### config.mk
export PLATFORM = ihp-sg13g2
export DESIGN_NAME = tgate_mux_arbiter
export DESIGN_NICKNAME = d
export VERILOG_FILES = /design/src/rtl/tgate_mux_arbiter.sv
export SDC_FILE = /design/constraint.sdc
export NUM_CORES = 1
export LEC_CHECK = 0
export BUFFER_PORTS_ARGS = -buffer_cell sg13g2_buf_4
export CAP_MARGIN = 20
export CORE_UTILIZATION = 59
export CTS_CLUSTER_DIAMETER = 40
export DETAILED_ROUTE_END_ITERATION = 8
export GPL_ROUTABILITY_DRIVEN = 1
export PLACE_DENSITY = 0.8
export REMOVE_ABC_BUFFERS = 1
export SLEW_MARGIN = 20
export SYNTH_ARGS = -nofsm -noshare
export SYNTH_HDL_FRONTEND = slang
export SYNTH_SLANG_ARGS = --single-unit
### constraint.sdc
create_clock -name clk -period 1.7 [get_ports clk]
set_input_delay 0.085 -clock clk [delete_from_list [all_inputs] [get_ports clk]]
set_output_delay 0.085 -clock clk [all_outputs]
set_load 0.1 [all_outputs]
### src/rtl/tgate_mux_arbiter.sv
// Round-robin arbiter that shares one transmission-gate 2:1 mux between two
// requesters. Each gate's n/p controls are driven from their own flops, and
// every hand-over inserts DEAD_CYCLES all-off cycles (break-before-make).
module tgate_mux_arbiter #(
   parameter int unsigned DEAD_CYCLES = 2,  // 1..255
   parameter int unsigned MAX_HOLD    = 8   // 1..255
) (
   input  logic clk,
   input  logic rst,
   input  logic req0,
   input  logic req1,
   output logic gnt0,
   output logic gnt1,
   output logic g0_n,
   output logic g0_p,
   output logic g1_n,
   output logic g1_p,
   output logic busy,
   output logic owner
);

   typedef enum logic [1:0] {StIdle, StDead, StGrant0, StGrant1} state_e;

   localparam logic [7:0] DeadLoad = 8'(DEAD_CYCLES - 1);
   localparam logic [7:0] HoldLast = 8'(MAX_HOLD - 1);

   state_e     st_q, st_d;
   logic       tgt_q, tgt_d;
   logic [7:0] cnt_q, cnt_d;
   logic       last_q, last_d;
   logic       owner_q, owner_d;
   logic       gnt0_q, gnt1_q;
   logic       g0_n_q, g0_p_q, g1_n_q, g1_p_q;
   logic       busy_q;

   logic [1:0] req_vec;
   logic       cur;        // index of the current owner while granted
   logic       mine_req;
   logic       other_req;

   assign req_vec   = {req1, req0};
   assign cur       = (st_q == StGrant1);
   assign mine_req  = req_vec[cur];
   assign other_req = req_vec[~cur];

   // Next-state logic: arbitration, dead-time countdown and hold-time limit.
   always_comb begin
      st_d    = st_q;
      tgt_d   = tgt_q;
      cnt_d   = cnt_q;
      last_d  = last_q;
      owner_d = owner_q;
      unique case (st_q)
         StIdle: begin
            if (req0 || req1) begin
               st_d  = StDead;
               cnt_d = DeadLoad;
               // On a tie the side that did not own last goes first.
               tgt_d = (req0 && req1) ? ~last_q : req1;
            end
         end
         StDead: begin
            if (cnt_q != 8'd0) begin
               cnt_d = cnt_q - 8'd1;
            end else if (req_vec[tgt_q]) begin
               st_d    = tgt_q ? StGrant1 : StGrant0;
               last_d  = tgt_q;
               owner_d = tgt_q;
               cnt_d   = 8'd0;
            end else begin
               st_d = StIdle;
            end
         end
         StGrant0, StGrant1: begin
            if (!mine_req) begin
               if (other_req) begin
                  st_d  = StDead;
                  tgt_d = ~cur;
                  cnt_d = DeadLoad;
               end else begin
                  st_d  = StIdle;
                  cnt_d = 8'd0;
               end
            end else if (other_req && (cnt_q == HoldLast)) begin
               // Hold limit reached while the other side waits: revoke.
               st_d  = StDead;
               tgt_d = ~cur;
               cnt_d = DeadLoad;
            end else begin
               cnt_d = other_req ? cnt_q + 8'd1 : 8'd0;
            end
         end
         default: st_d = StIdle;
      endcase
   end

   // State and registered outputs; outputs are decoded from the next state.
   always_ff @(posedge clk) begin
      if (rst) begin
         st_q    <= StIdle;
         tgt_q   <= 1'b0;
         cnt_q   <= 8'd0;
         last_q  <= 1'b1;
         owner_q <= 1'b0;
         gnt0_q  <= 1'b0;
         gnt1_q  <= 1'b0;
         g0_n_q  <= 1'b0;
         g0_p_q  <= 1'b1;
         g1_n_q  <= 1'b0;
         g1_p_q  <= 1'b1;
         busy_q  <= 1'b0;
      end else begin
         st_q    <= st_d;
         tgt_q   <= tgt_d;
         cnt_q   <= cnt_d;
         last_q  <= last_d;
         owner_q <= owner_d;
         gnt0_q  <= (st_d == StGrant0);
         gnt1_q  <= (st_d == StGrant1);
         g0_n_q  <= (st_d == StGrant0);
         g0_p_q  <= (st_d != StGrant0);
         g1_n_q  <= (st_d == StGrant1);
         g1_p_q  <= (st_d != StGrant1);
         busy_q  <= (st_d == StDead);
      end
   end

   assign gnt0  = gnt0_q;
   assign gnt1  = gnt1_q;
   assign g0_n  = g0_n_q;
   assign g0_p  = g0_p_q;
   assign g1_n  = g1_n_q;
   assign g1_p  = g1_p_q;
   assign busy  = busy_q;
   assign owner = owner_q;

endmodule

==> Yosys cells after proc, flatten, opt, wreduce, memory -nomap -nowiden <==
Index checks and enable logic that the tools add are counted.
{ "op_classes": {"addsub": 2, "magnitude_cmp": 3, "eq_ne": 13, "mux": 28, "n_bitwise": 3, "reduce_logical": 10} }
{ "ops": {"columns": ["cell", "count"], "rows": [
  ["two-way mux 8 bit", 6],
  ["case mux 8 bit (3 select lines)", 1],
  ["two-way mux 1 bit", 14],
  ["two-way mux 2 bit", 5],
  ["inequality test 3 bit, second input constant", 3],
  ["adder 8 x 1 -> 8 bit, second input constant", 1],
  ["equality test 2 bit, second input constant", 4],
  ["equality test 8 x 3 -> 1 bit, second input constant", 1],
  ["nonzero test 8 bit", 1],
  ["subtractor 8 x 1 -> 8 bit, second input constant", 1],
  ["less-than comparator 1 x 2 -> 1 bit, second input constant", 3],
  ["inequality test 2 bit, second input constant", 3],
  ["case mux 2 bit (3 select lines)", 1],
  ["equality test 2 x 1 -> 1 bit, second input constant", 2],
  ["AND reduction 4 bit", 1],
  ["NOT 1 bit", 3],
  ["AND reduction 3 bit", 1],
  ["logical AND 1 bit", 2],
  ["zero test 2 bit", 1],
  ["case mux 1 bit (2 select lines)", 1],
  ["AND reduction 2 bit", 1],
  ["nonzero test 2 bit", 1],
  ["OR reduction 2 bit", 1],
  ["logical OR 1 bit", 1]
]} }
{ "word_totals": {"regBits": 18, "inputBits": 4, "output_inout_bits": 8, "word_cells": 69} }

==> Depth between registers and ports, before layout <==
Gate-level depths: netlist (run 1).
{ "depth": {"ltp_word": 9, "ltp_mapped": 7, "ltp_nobuf": 5} }

==> Worst setup path after synthesis (run 1) <==
OpenSTA, ideal clock, no wires.
{ "synth_path": {"path_type": "register to register", "startpoint": "register cnt_q[4]", "endpoint": "register busy_q, in the netlist busy", "setup_ns": 0.121, "t_arrival_ns": 1.078, "required_ns": 1.579, "path_slack_ns": 0.501, "stages_incl_launch_ff": 7, "n_path_buf": 1, "synth_period_minus_slack_ns": 1.199, "path_cell_list": "dfrbpq_1 > buf_8 > nor4_2 > nand3_1 > a221oi_1 > nor2b_2 > nor2b_1"} }
{ "synth_between": {"elab_chain_len": 6, "word_cells_on_any_way": 8, "cone_classes": "eq/ne (2); mux (4); reduce/logical (2)"} }
{ "synth_lines": {"columns": ["element", "line_no", "source"], "rows": [
  ["from (decl)", "29", "logic [7:0] cnt_q, cnt_d;"],
  ["from (signal assigned)", "115", "cnt_q <= cnt_d;"],
  ["equality test 8 x 3 -> 1 bit", "84", "end else if (other_req && (cnt_q == HoldLast)) begin"],
  ["logical AND 1 bit", "84", null],
  ["two-way mux 2 bit", "84", null],
  ["two-way mux 2 bit", "75", "if (!mine_req) begin"],
  ["case mux 2 bit (3 select lines) *", "53", "unique case (st_q)"],
  ["equality test 2 x 1 -> 1 bit *", "124", "busy_q <= (st_d == StDead);"],
  ["to (signal assigned)", "124", null],
  ["to (decl)", "34", "logic busy_q;"]
]} }
Mark *: on every way between the ends. The rest lies on a longest branch, timed or not.
A chain may end at the register's enable or synchronous reset.

==> Worst setup path after layout (run 1) <==
{ "layout_path": {"startpoint": "register cnt_q[5]", "endpoint": "register busy_q, in the netlist busy"} }
The elaborated chain is that of the path after synthesis.

==> results of run 1 <==
synth_stat cells:
cell type  instances  share of area, %
dfrbpq_1          18                38
o21ai_1           17               6.7
a21oi_1           14               5.5
nand2_1           12               3.8
nor3_1            10               3.9
nor2_1             9               2.8
inv_1              8               1.9
buf_1              7               2.2
nor2b_1            7               2.7
nand3_1            6               2.3
and2_1             5               2.0
nand2b_1           5               2.0
nor4_1             5               2.3
buf_4              4               2.5
nand4_1            4               1.9
or4_1              4               2.5
a221oi_1           3               1.9
a22oi_1            3               1.4
buf_8              3               3.1
mux2_1             3               2.3
a21o_1             2               1.1
and3_1             2               1.1
a21o_2             1              0.63
and3_2             1              0.55
and4_1             1              0.63
nand2b_2           1              0.63
nand3b_1           1              0.55
nor2_2             1              0.47
nor2b_2            1              0.55
nor4_2             1              0.94
or2_1              1              0.39
or2_2              1              0.47
tiehi              1              0.31
worst register-to-register path, stage by stage (launching register included):
cell and delay (ps):
dfrbpq_1 250, nor4_2 230, nand3_1 230, a221oi_1 260, nor2b_2 190, nor2b_1 100
layout make-up:
| cell class | count | area, um^2 | area share, % |
|---|---|---|---|
| multi-input cells | 121 | 1200 | 47.1 |
| clock inverters | 2 | 10.9 | 0.426 |
| repair buffers | 22 | 240 | 9.37 |
| clock buffers | 5 | 45.4 | 1.77 |
| tie cells | 18 | 131 | 5.11 |
| inverters | 8 | 43.5 | 1.70 |
| flip-flops and latches | 18 | 882 | 34.5 |
through the flow:
step | worst slack, ps | utilization [%]
6_report | 306 | 67.7
5_1_grt | 140 | 67.7
4_1_cts | 307 | 67.7
3_5_place_dp | 342 | 66.3
3_3_place_gp | 341 | 66.3
2_1_floorplan | 513 | -
flip-flops by register name, summed over array words and instances (netlist names):
| signal | flops |
|---|---|
| g1_p | 1 |
| owner | 1 |
| g0_p | 1 |
| cnt_q | 8 |
| g1_n | 1 |
| last_q | 1 |
| tgt_q | 1 |
| st_q | 2 |
| busy | 1 |
| g0_n | 1 |
routing by layer:
layer	GRT usage [%]	wire, um
Metal5	0	0
Metal4	0.733	375
Metal3	9.56	1730
Metal2	17.4	2100
kinds of logic after synthesis:
logic type	share of synthesized area, %
AOI/OAI and AO/OA	17.1
buffers and inverters	9.63
DFF	38.1
muxes	2.35
other	0.313
and+or+nand+nor	32.5
worst max-delay path by stage:
stage / endpoint
3_3_place_gp: busy$_SDFF_PP0_
3_5_place_dp: busy$_SDFF_PP0_
5_1_grt: busy$_SDFF_PP0_
2_1_floorplan: busy$_SDFF_PP0_
4_1_cts: busy$_SDFF_PP0_
6_report: busy$_SDFF_PP0_
report_power, final:
| group | switching [mW] | internal (mW) |
|---|---|---|
| combinational | 0.153 | 0.0832 |
| sequential | 0.0191 | 0.598 |
| clock | 0.0944 | 0.0621 |
==> run summary, run 1 <==
run status -> finished, final reports clean
hold buffer count at CTS -> 0
drt pass-1 iters -> 4
top-level port count -> 12
Final Hold Viols -> 0
CTS sink count -> 18
vias in the first global route -> 1225
routed vias -> 1252
initial antenna violation count -> 0
TNS Setup -> 0 ps
# rows -> 16
crit path buf inv count -> 0
Final setup viols -> 0
share of layout cells above drive strength 1 -> 11.9%
Post-Syn Area -> 0.00232 mm^2
RD Place Congestion -> 0.458
fin area -> 0.00256 mm^2
reg2reg start -> cnt_q[5]$_SDFFE_PP0P_
worst slew pin tran -> 266 ps
clk buf depth -> 2
IO Port Bufs -> 11
PD cells -> 395 mW/mm^2
Post-CTS Setup Repair Bufs -> 0
crit path time final -> 1390 ps
diodes inserted -> 0
core area -> 0.00377 mm^2
CTS Buf Count -> 5
VDD IR max -> 3.46 mV
r2r endpoint -> busy$_SDFF_PP0_
WP data arrival -> 1460 ps
relative slew slack -> 89.4%
Max-Cap Viols -> 0
fin crit share -> 82.0%
Mean Syn Cell Area -> 14.3 um^2
Post-Synthesis Cells -> 162
Die Area -> 0.00954 mm^2
Initial Utilization -> 61.4%
CP Cell Sequence -> nor4_2 -> nand3_1 -> a221oi_1 -> nor2b_2 -> nor2b_1
# Taps -> 0
count of warnings emitted by yosys -> 1
Routed WL per cell -> 21.6 um
Critical Path Slowest Stage Cell -> a221oi_1
crit end category -> register
CP Launch Point -> cnt_q[5]$_SDFFE_PP0P_
hold path cells -> 2
hold path start -> rst
Final Max Tran Viols -> 0
CTS tree -> done
Final nets -> 198
most frequent cells in the layout -> dfrbpq_1 (18), tiehi (18), o21ai_1 (17)
Reg2Reg Setup Slack -> 310 ps
Die Wd -> 97.7 um
Clock Latency Late Sink -> 190 ps
htree depth -> 2
Final Routed Wirelength -> 4200 um
CP top delay family -> simple AND/OR/NAND/NOR gates
# DRC -> 0
Setup Crit Path Kind -> register to register
CTS root buf -> buf_2
Crit. path cell count -> 5
register clock-pin slew on the reported worst setup and hold paths -> 70 ps
max incr delay on CP -> 260 ps
hpwl dp -> 3240 um
RSZ-0062 raised after global routing -> no
crit path launch type -> register
CP Data Required Time -> 1760 ps
worst hold-check path type -> primary input to register
first-pass GRT wire length -> 7030 um
die height -> 97.7 um
number of DRC markers in iteration 0 -> 134
GRT Residual Overflow -> 0
hold-critical path endpoint -> st_q[0]$_SDFF_PP0_
Yosys cell types -> 33
Worst Reg2Reg Path Length in Cells -> 5
cts repair resizes -> 0
Area after DPL -> 0.00250 mm^2
Worst Path Max Fanout -> 8
worst hold margin -> 68.4 ps
Antenna Nets Post-Route -> 0
Fmax -> 717 MHz
Seq/Total Area, Yosys -> 38.1%
max-fanout violation count -> 0
leak pwr -> 87.8 nW
DP Cell Count -> 187
Seq cells post-synth -> 18
fin cells -> 194
Pwr Total -> 1.01 mW
fillers -> 199
Vias/cell -> 6.45
Syn-to-layout area delta -> 10.3%
total global-route track usage -> 6.65%
largest net degree at the start of global routing -> 9
skew final -> 12.2 ps
Power figures use the tool's default switching activity.
==> inputs of run 2 (changes only) <==
==> constraint.sdc (replaced) <==
create_clock -name clk -period 1.4 [get_ports clk]
set_input_delay 0.07 -clock clk [delete_from_list [all_inputs] [get_ports clk]]
set_output_delay 0.07 -clock clk [all_outputs]
set_load 0.1 [all_outputs]
==> run 2 against run 1 <==
Compared with the run above: flip-flop and latch count did not move; sequential power grew 22%; clock-buffer cell count unchanged; clock power increased by 24%; non-clock buffer count grew 9; critical path type unchanged; critical endpoint unchanged.
==> run summary, run 2 (synthesis results as in run 1) <==
pre-CTS setup slack -> 80.2 ps (-262 ps)
most frequent cells in the layout -> tiehi (18), buf_1 (18), o21ai_1 (17), dfrbpq_1 (17), a21oi_1 (14)
vias in the first global route -> 1168 (-4.7%)
PD cells -> 474 mW/mm^2 (+20%)
crit path time final -> 1350 ps (-48.3 ps)
Final Max Tran Viols -> 0 (unchanged)
relative slew slack -> 88.0% (-1.4 points)
CTS tree -> done
crit end category -> register
Flop pwr share -> 60.0% (-1.1 points)
hold path start -> rst
leak pwr -> 84.5 nW (-3.7%)
fin crit share -> 96.2% (+14 points)
Clock Latency Late Sink -> 190 ps (about the same)
share of layout cells above drive strength 1 -> 13.3% (+1.4 points)
clk buf depth -> 2 (unchanged)
P_sw -> 0.338 mW (+27%)
htree depth -> 2 (unchanged)
Final nets -> 207 (+4.5%)
drt pass-1 iters -> 4 (unchanged)
core area -> 0.00377 mm^2 (unchanged)
Pwr Total -> 1.25 mW (+24%)
Cell Int Power -> 0.915 mW (+23%)
# DRC -> 0 (unchanged)
crit path launch type -> register
sw frac -> 27.0% (+0.58 points)
number of DRC markers in iteration 0 -> 128 (-4.5%)
RD Place Congestion -> 0.486 (+6.0%)
# Taps -> 0 (unchanged)
initial antenna violation count -> 0 (unchanged)
Largest Register -> cnt_q
hpwl dp -> 3370 um (+4.1%)
IO Port Bufs -> 11 (unchanged)
die height -> 97.7 um (unchanged)
reg2reg start -> cnt_q[2]$_SDFFE_PP0P_
total global-route track usage -> 6.76% (+0.11 points)
skew final -> 12.5 ps (+0.348 ps)
CTS root buf -> buf_2
hold buffer count at CTS -> 0 (unchanged)
hold path cells -> 2 (unchanged)
Die Wd -> 97.7 um (unchanged)
Fmax -> 743 MHz (+3.6%)
Worst Reg2Reg Path Length in Cells -> 6 (+1)
fillers -> 177 (-11%)
post-route core utilization -> 70.0% (+2.3 points)
worst hold-check path type -> primary input to register
Syn-to-layout area delta -> 14.1%
Max-Cap Viols -> 0 (unchanged)
Final setup viols -> 0 (unchanged)
Worst Path Max Fanout -> 8 (unchanged)
WP data arrival -> 1410 ps (-50 ps)
run status -> finished, final reports clean
register clock-pin slew on the reported worst setup and hold paths -> 60 ps (about the same)
Reg2Reg Setup Slack -> 50 ps (-250 ps)
# rows -> 16 (unchanged)
combinational share of power -> 24.5% (+1.1 points)
Die Area -> 0.00954 mm^2 (unchanged)
Routed WL per cell -> 21.5 um (-0.75%)
fin cells -> 203 (+4.6%)
Final Routed Wirelength -> 4360 um (+3.9%)
Final Hold Viols -> 0 (unchanged)
routed vias -> 1243 (-0.72%)
TNS Setup -> 0 ps (unchanged)
post-route setup slack -> 53.8 ps (-252 ps)
CTS sink count -> 18 (unchanged)
top flop regs -> cnt_q x8, st_q x2
CTS Buf Count -> 5 (unchanged)
worst slew pin tran -> 301 ps (+35.1 ps)
largest net degree at the start of global routing -> 9 (unchanged)
GRT Residual Overflow -> 0 (unchanged)
Initial Utilization -> 61.4% (unchanged)
r2r endpoint -> busy$_SDFF_PP0_
Antenna Nets Post-Route -> 0 (unchanged)
CP Data Required Time -> 1470 ps (-290 ps)
hold-critical path endpoint -> cnt_q[0]$_SDFFE_PP0P_
Vias/cell -> 6.12 (-5.1%)
Clk pwr share -> 15.5% (about the same)
VDD IR max -> 2.37 mV (-31%)
top-level port count -> 12 (unchanged)
Setup Crit Path Kind -> register to register
DP Cell Count -> 190 (+1.6%)
diodes inserted -> 0 (unchanged)
first-pass GRT wire length -> 7090 um (+0.93%)
max-fanout violation count -> 0 (unchanged)
Largest register FFs -> 8 (unchanged)
run 2: worst max-delay path: stages (launching register included):
cell and delay (ps):
dfrbpq_1 270, and3_2 210, nand3_1 140, a221oi_1 210, buf_2 140, nor2b_2 140, nor2b_1 110
run 2: cell type report:
class                      instances  area, um^2  share of cell area, %
timing repair buffer              31         314                   11.9
clock inverter                     2        10.9                  0.412
multi-input combinational        121        1220                   46.0
clock buffer                       5        45.4                   1.72
inverter                           8        43.5                   1.65
tie                               18         131                   4.94
sequential                        18         884                   33.4
run 2: per-stage QoR:
step	hold WS, ps	cell area (um^2)
2_1_floorplan	123	2260
3_3_place_gp	240	2530
3_5_place_dp	252	2530
4_1_cts	38.8	2590
5_1_grt	29.8	2640
6_report	45.0	2640
run 2: routing by layer:
metal,global-route usage [%],vias to the layer above,wire (um)
Metal1,-,648,-
Metal2,17.8,546,2310
Metal5,0,-,0
Metal4,0,0,231
Metal3,10.3,49,1820
run 2: worst max path at each step:
stage | startpoint | to | slack (ps) | cells after the start
5_1_grt | cnt_q[2]$_SDFFE_PP0P_ | busy$_SDFF_PP0_ | -30 | 6
4_1_cts | cnt_q[5]$_SDFFE_PP0P_ | busy$_SDFF_PP0_ | 50 | 5
2_1_floorplan | cnt_q[4]$_SDFFE_PP0P_ | busy$_SDFF_PP0_ | 210 | 5
3_5_place_dp | cnt_q[5]$_SDFFE_PP0P_ | busy$_SDFF_PP0_ | 80 | 5
6_report | cnt_q[2]$_SDFFE_PP0P_ | busy$_SDFF_PP0_ | 50 | 6
3_3_place_gp | cnt_q[0]$_SDFFE_PP0P_ | g0_n$_SDFF_PP0_ | 190 | 6
run 2: power groups by stage:
stage / logic (mW) / registers (mW) / clock network (mW)
global placement: 0.283 / 0.761 / 0
detailed placement: 0.291 / 0.763 / 0
floorplan: 0.137 / 0.820 / 0
finish: 0.307 / 0.751 / 0.195
CTS: 0.292 / 0.751 / 0.198
global route: 0.332 / 0.753 / 0.221
run 2: timing repair:
action | 4_1_cts | 5_1_grt
setup buffers | 0 | 6
gates resized for setup | 0 | 2
endpoints found under the setup margin | 0 | 4
==> inputs of run 3 (changes only) <==
--- a/config.mk
+++ b/config.mk
@@ -7,11 +7,11 @@
 export LEC_CHECK = 0
 export BUFFER_PORTS_ARGS = -buffer_cell sg13g2_buf_4
 export CAP_MARGIN = 20
-export CORE_UTILIZATION = 59
+export CORE_MARGIN = 22
+export CORE_UTILIZATION = 60
 export CTS_CLUSTER_DIAMETER = 40
 export DETAILED_ROUTE_END_ITERATION = 8
-export GPL_ROUTABILITY_DRIVEN = 1
-export PLACE_DENSITY = 0.8
+export PLACE_DENSITY = 0.81
 export REMOVE_ABC_BUFFERS = 1
 export SLEW_MARGIN = 20
 export SYNTH_ARGS = -nofsm -noshare
==> constraint.sdc (replaced) <==
create_clock -name clk -period 1.6 [get_ports clk]
set_input_delay 0.08 -clock clk [delete_from_list [all_inputs] [get_ports clk]]
set_output_delay 0.08 -clock clk [all_outputs]
set_load 0.1 [all_outputs]
==> run 3 against run 2 <==
Compared with the run above: clock skew shrank 5.8 ps; first-iteration DRC count decreased by 38%; die area up 18%; final cell count shrank 3.9%; critical path type unchanged; largest cell class unchanged.
==> run summary, run 3 (synthesis results as in run 1) <==
run status -> finished, final reports clean
fin crit share -> 90.0% (-6.1 points)
max incr delay on CP -> 270 ps (about the same)
Area after DPL -> 0.00251 mm^2 (-0.86%)
largest net degree at the start of global routing -> 9 (unchanged)
multi-input logic area -> 0.00120 mm^2 (-0.89%)
Reg2Reg Setup Slack -> 160 ps (+110 ps)
leak pwr -> 84.7 nW (+0.22%)
Die Area -> 0.0113 mm^2 (+18%)
register clock-pin slew on the reported worst setup and hold paths -> 60 ps (about the same)
fillers -> 193 (+9.0%)
hold path start -> rst
Largest Register -> cnt_q
Final Max Tran Viols -> 0 (unchanged)
# Taps -> 0 (unchanged)
Metal4 wire len -> 304 um (+32%)
VDD IR max -> 2.78 mV (+17%)
number of DRC markers in iteration 0 -> 79 (-38%)
CP Launch Point -> cnt_q[5]$_SDFFE_PP0P_
vias in the first global route -> 1163 (-0.43%)
Largest register FFs -> 8 (unchanged)
Max-Cap Viols -> 0 (unchanged)
TNS Setup -> 0 ps (unchanged)
Clock Latency Late Sink -> 190 ps (about the same)
CTS root buf -> buf_2
GRT Residual Overflow -> 0 (unchanged)
# DRC -> 0 (unchanged)
top flop regs -> cnt_q x8, st_q x2
Metal3 usage -> 8.13% (-2.1 points)
Vias/cell -> 6.32 (+3.2%)
core area -> 0.00374 mm^2 (-0.77%)
pre-CTS setup slack -> 206 ps (+126 ps)
crit path launch type -> register
htree depth -> 2 (unchanged)
# rows -> 16 (unchanged)
CTS Buf Count -> 5 (unchanged)
Metal3 wire len -> 1770 um (-2.3%)
Final Hold Viols -> 0 (unchanged)
Syn-to-layout area delta -> 10.7%
relative slew slack -> 89.1% (+1.1 points)
RD Place Congestion -> 0.472 (-2.9%)
Final Routed Wirelength -> 4210 um (-3.6%)
skew final -> 6.74 ps (-5.78 ps)
fin area -> 0.00256 mm^2 (-3.0%)
r2r endpoint -> busy$_SDFF_PP0_
Die Wd -> 106 um (+8.7%)
post-route setup slack -> 160 ps (+106 ps)
drt pass-1 iters -> 4 (unchanged)
crit path time final -> 1440 ps (+94.2 ps)
hold path cells -> 2 (unchanged)
Critical Path Slowest Stage Cell -> a221oi_1
global-route Metal2 utilization -> 15.0% (-2.8 points)
Worst Path Max Fanout -> 8 (unchanged)
crit end category -> register
Fmax -> 694 MHz (-6.5%)
die height -> 106 um (+8.7%)
total global-route track usage -> 5.54% (-1.2 points)
RSZ-0062 raised after global routing -> no
CTS tree -> done
routed vias -> 1232 (-0.88%)
IO Port Bufs -> 11 (unchanged)
initial antenna violation count -> 0 (unchanged)
share of layout cells above drive strength 1 -> 11.8% (-1.5 points)
CP Cell Sequence -> nor4_2 -> nand3_1 -> a221oi_1 -> nor2b_2 -> nor2b_1
Routed WL per cell -> 21.6 um (+0.40%)
hpwl dp -> 3300 um (-2.3%)
first-pass GRT wire length -> 6850 um (-3.5%)
hold-critical path endpoint -> cnt_q[0]$_SDFFE_PP0P_
hold buffer count at CTS -> 0 (unchanged)
GR peak layer -> Metal2
fin cells -> 195 (-3.9%)
clk buf depth -> 2 (unchanged)
Final nets -> 199 (-3.9%)
worst slew pin tran -> 273 ps (-27.6 ps)
PD cells -> 419 mW/mm^2 (-12%)
WP data arrival -> 1510 ps (+100 ps)
max-fanout violation count -> 0 (unchanged)
most frequent cells in the layout -> dfrbpq_1 (18), tiehi (18), o21ai_1 (17)
Antenna Nets Post-Route -> 0 (unchanged)
Worst Reg2Reg Path Length in Cells -> 5 (-1)
CP Data Required Time -> 1670 ps (+200 ps)
top-level port count -> 12 (unchanged)
Metal2 Routed Length -> 2130 um (-8.0%)
cts repair resizes -> 0 (unchanged)
Metal4 Use GR -> 0% (unchanged)
CTS sink count -> 18 (unchanged)
Post-CTS Setup Repair Bufs -> 0 (unchanged)
Setup Crit Path Kind -> register to register
DP Cell Count -> 188 (-1.1%)
sequential cell area -> 882 um^2 (-0.21%)
worst hold-check path type -> primary input to register
Initial Utilization -> 61.9% (+0.48 points)
diodes inserted -> 0 (unchanged)
Final setup viols -> 0 (unchanged)
reg2reg start -> cnt_q[5]$_SDFFE_PP0P_
## run 3: cell count changes in the layout (fill, tap and decap cells not counted), sizes merged
cell,previous run,this run
buf,36,28
## run 3: through the flow
step	util [%]	hold slack (ps)	power, mW
3_3_place_gp	67.0	248	0.909
2_1_floorplan	-	133	0.837
3_5_place_dp	67.0	252	0.916
4_1_cts	68.5	41.0	1.08
5_1_grt	68.5	49.0	1.12
6_report	68.5	45.5	1.07
## run 3: critical path: cells and delay by family, from the launching register on
kind / cells / cell delay (ps)
AO/OA/AOI/OAI: 1 / 270
AND/OR/NAND/NOR: 4 / 790
flip-flops: 1 / 260
## run 3: layout make-up
class / instances / share of cell area [%]
Clock inverter: 2 / 0.425
Timing Repair Buffer: 23 / 9.62
Sequential cell: 18 / 34.4
Inverter: 8 / 1.70
Multi-Input combinational cell: 121 / 47.0
Clock buffer: 5 / 1.77
Tie cell: 18 / 5.10
## run 3: where the power goes
part           internal, mW  switching (mW)
Combinational        0.0890           0.162
Sequential            0.636          0.0215
Clock                0.0658          0.0985
Total                 0.791           0.282
## run 3: how the worst max path moves through the flow
stage	to	slack, ps	depth (start not counted)
floorplan	busy$_SDFF_PP0_	410	5
global placement	busy$_SDFF_PP0_	260	5
detailed placement	busy$_SDFF_PP0_	210	5
CTS	busy$_SDFF_PP0_	180	5
global route	busy$_SDFF_PP0_	50	5
finish	busy$_SDFF_PP0_	160	5
## run 3: layer usage
metal | up-vias | share of wire, %
Metal3 | 58 | 42
Metal5 | - | 0
Metal4 | 0 | 7.2
Metal1 | 633 | -
Metal2 | 541 | 51
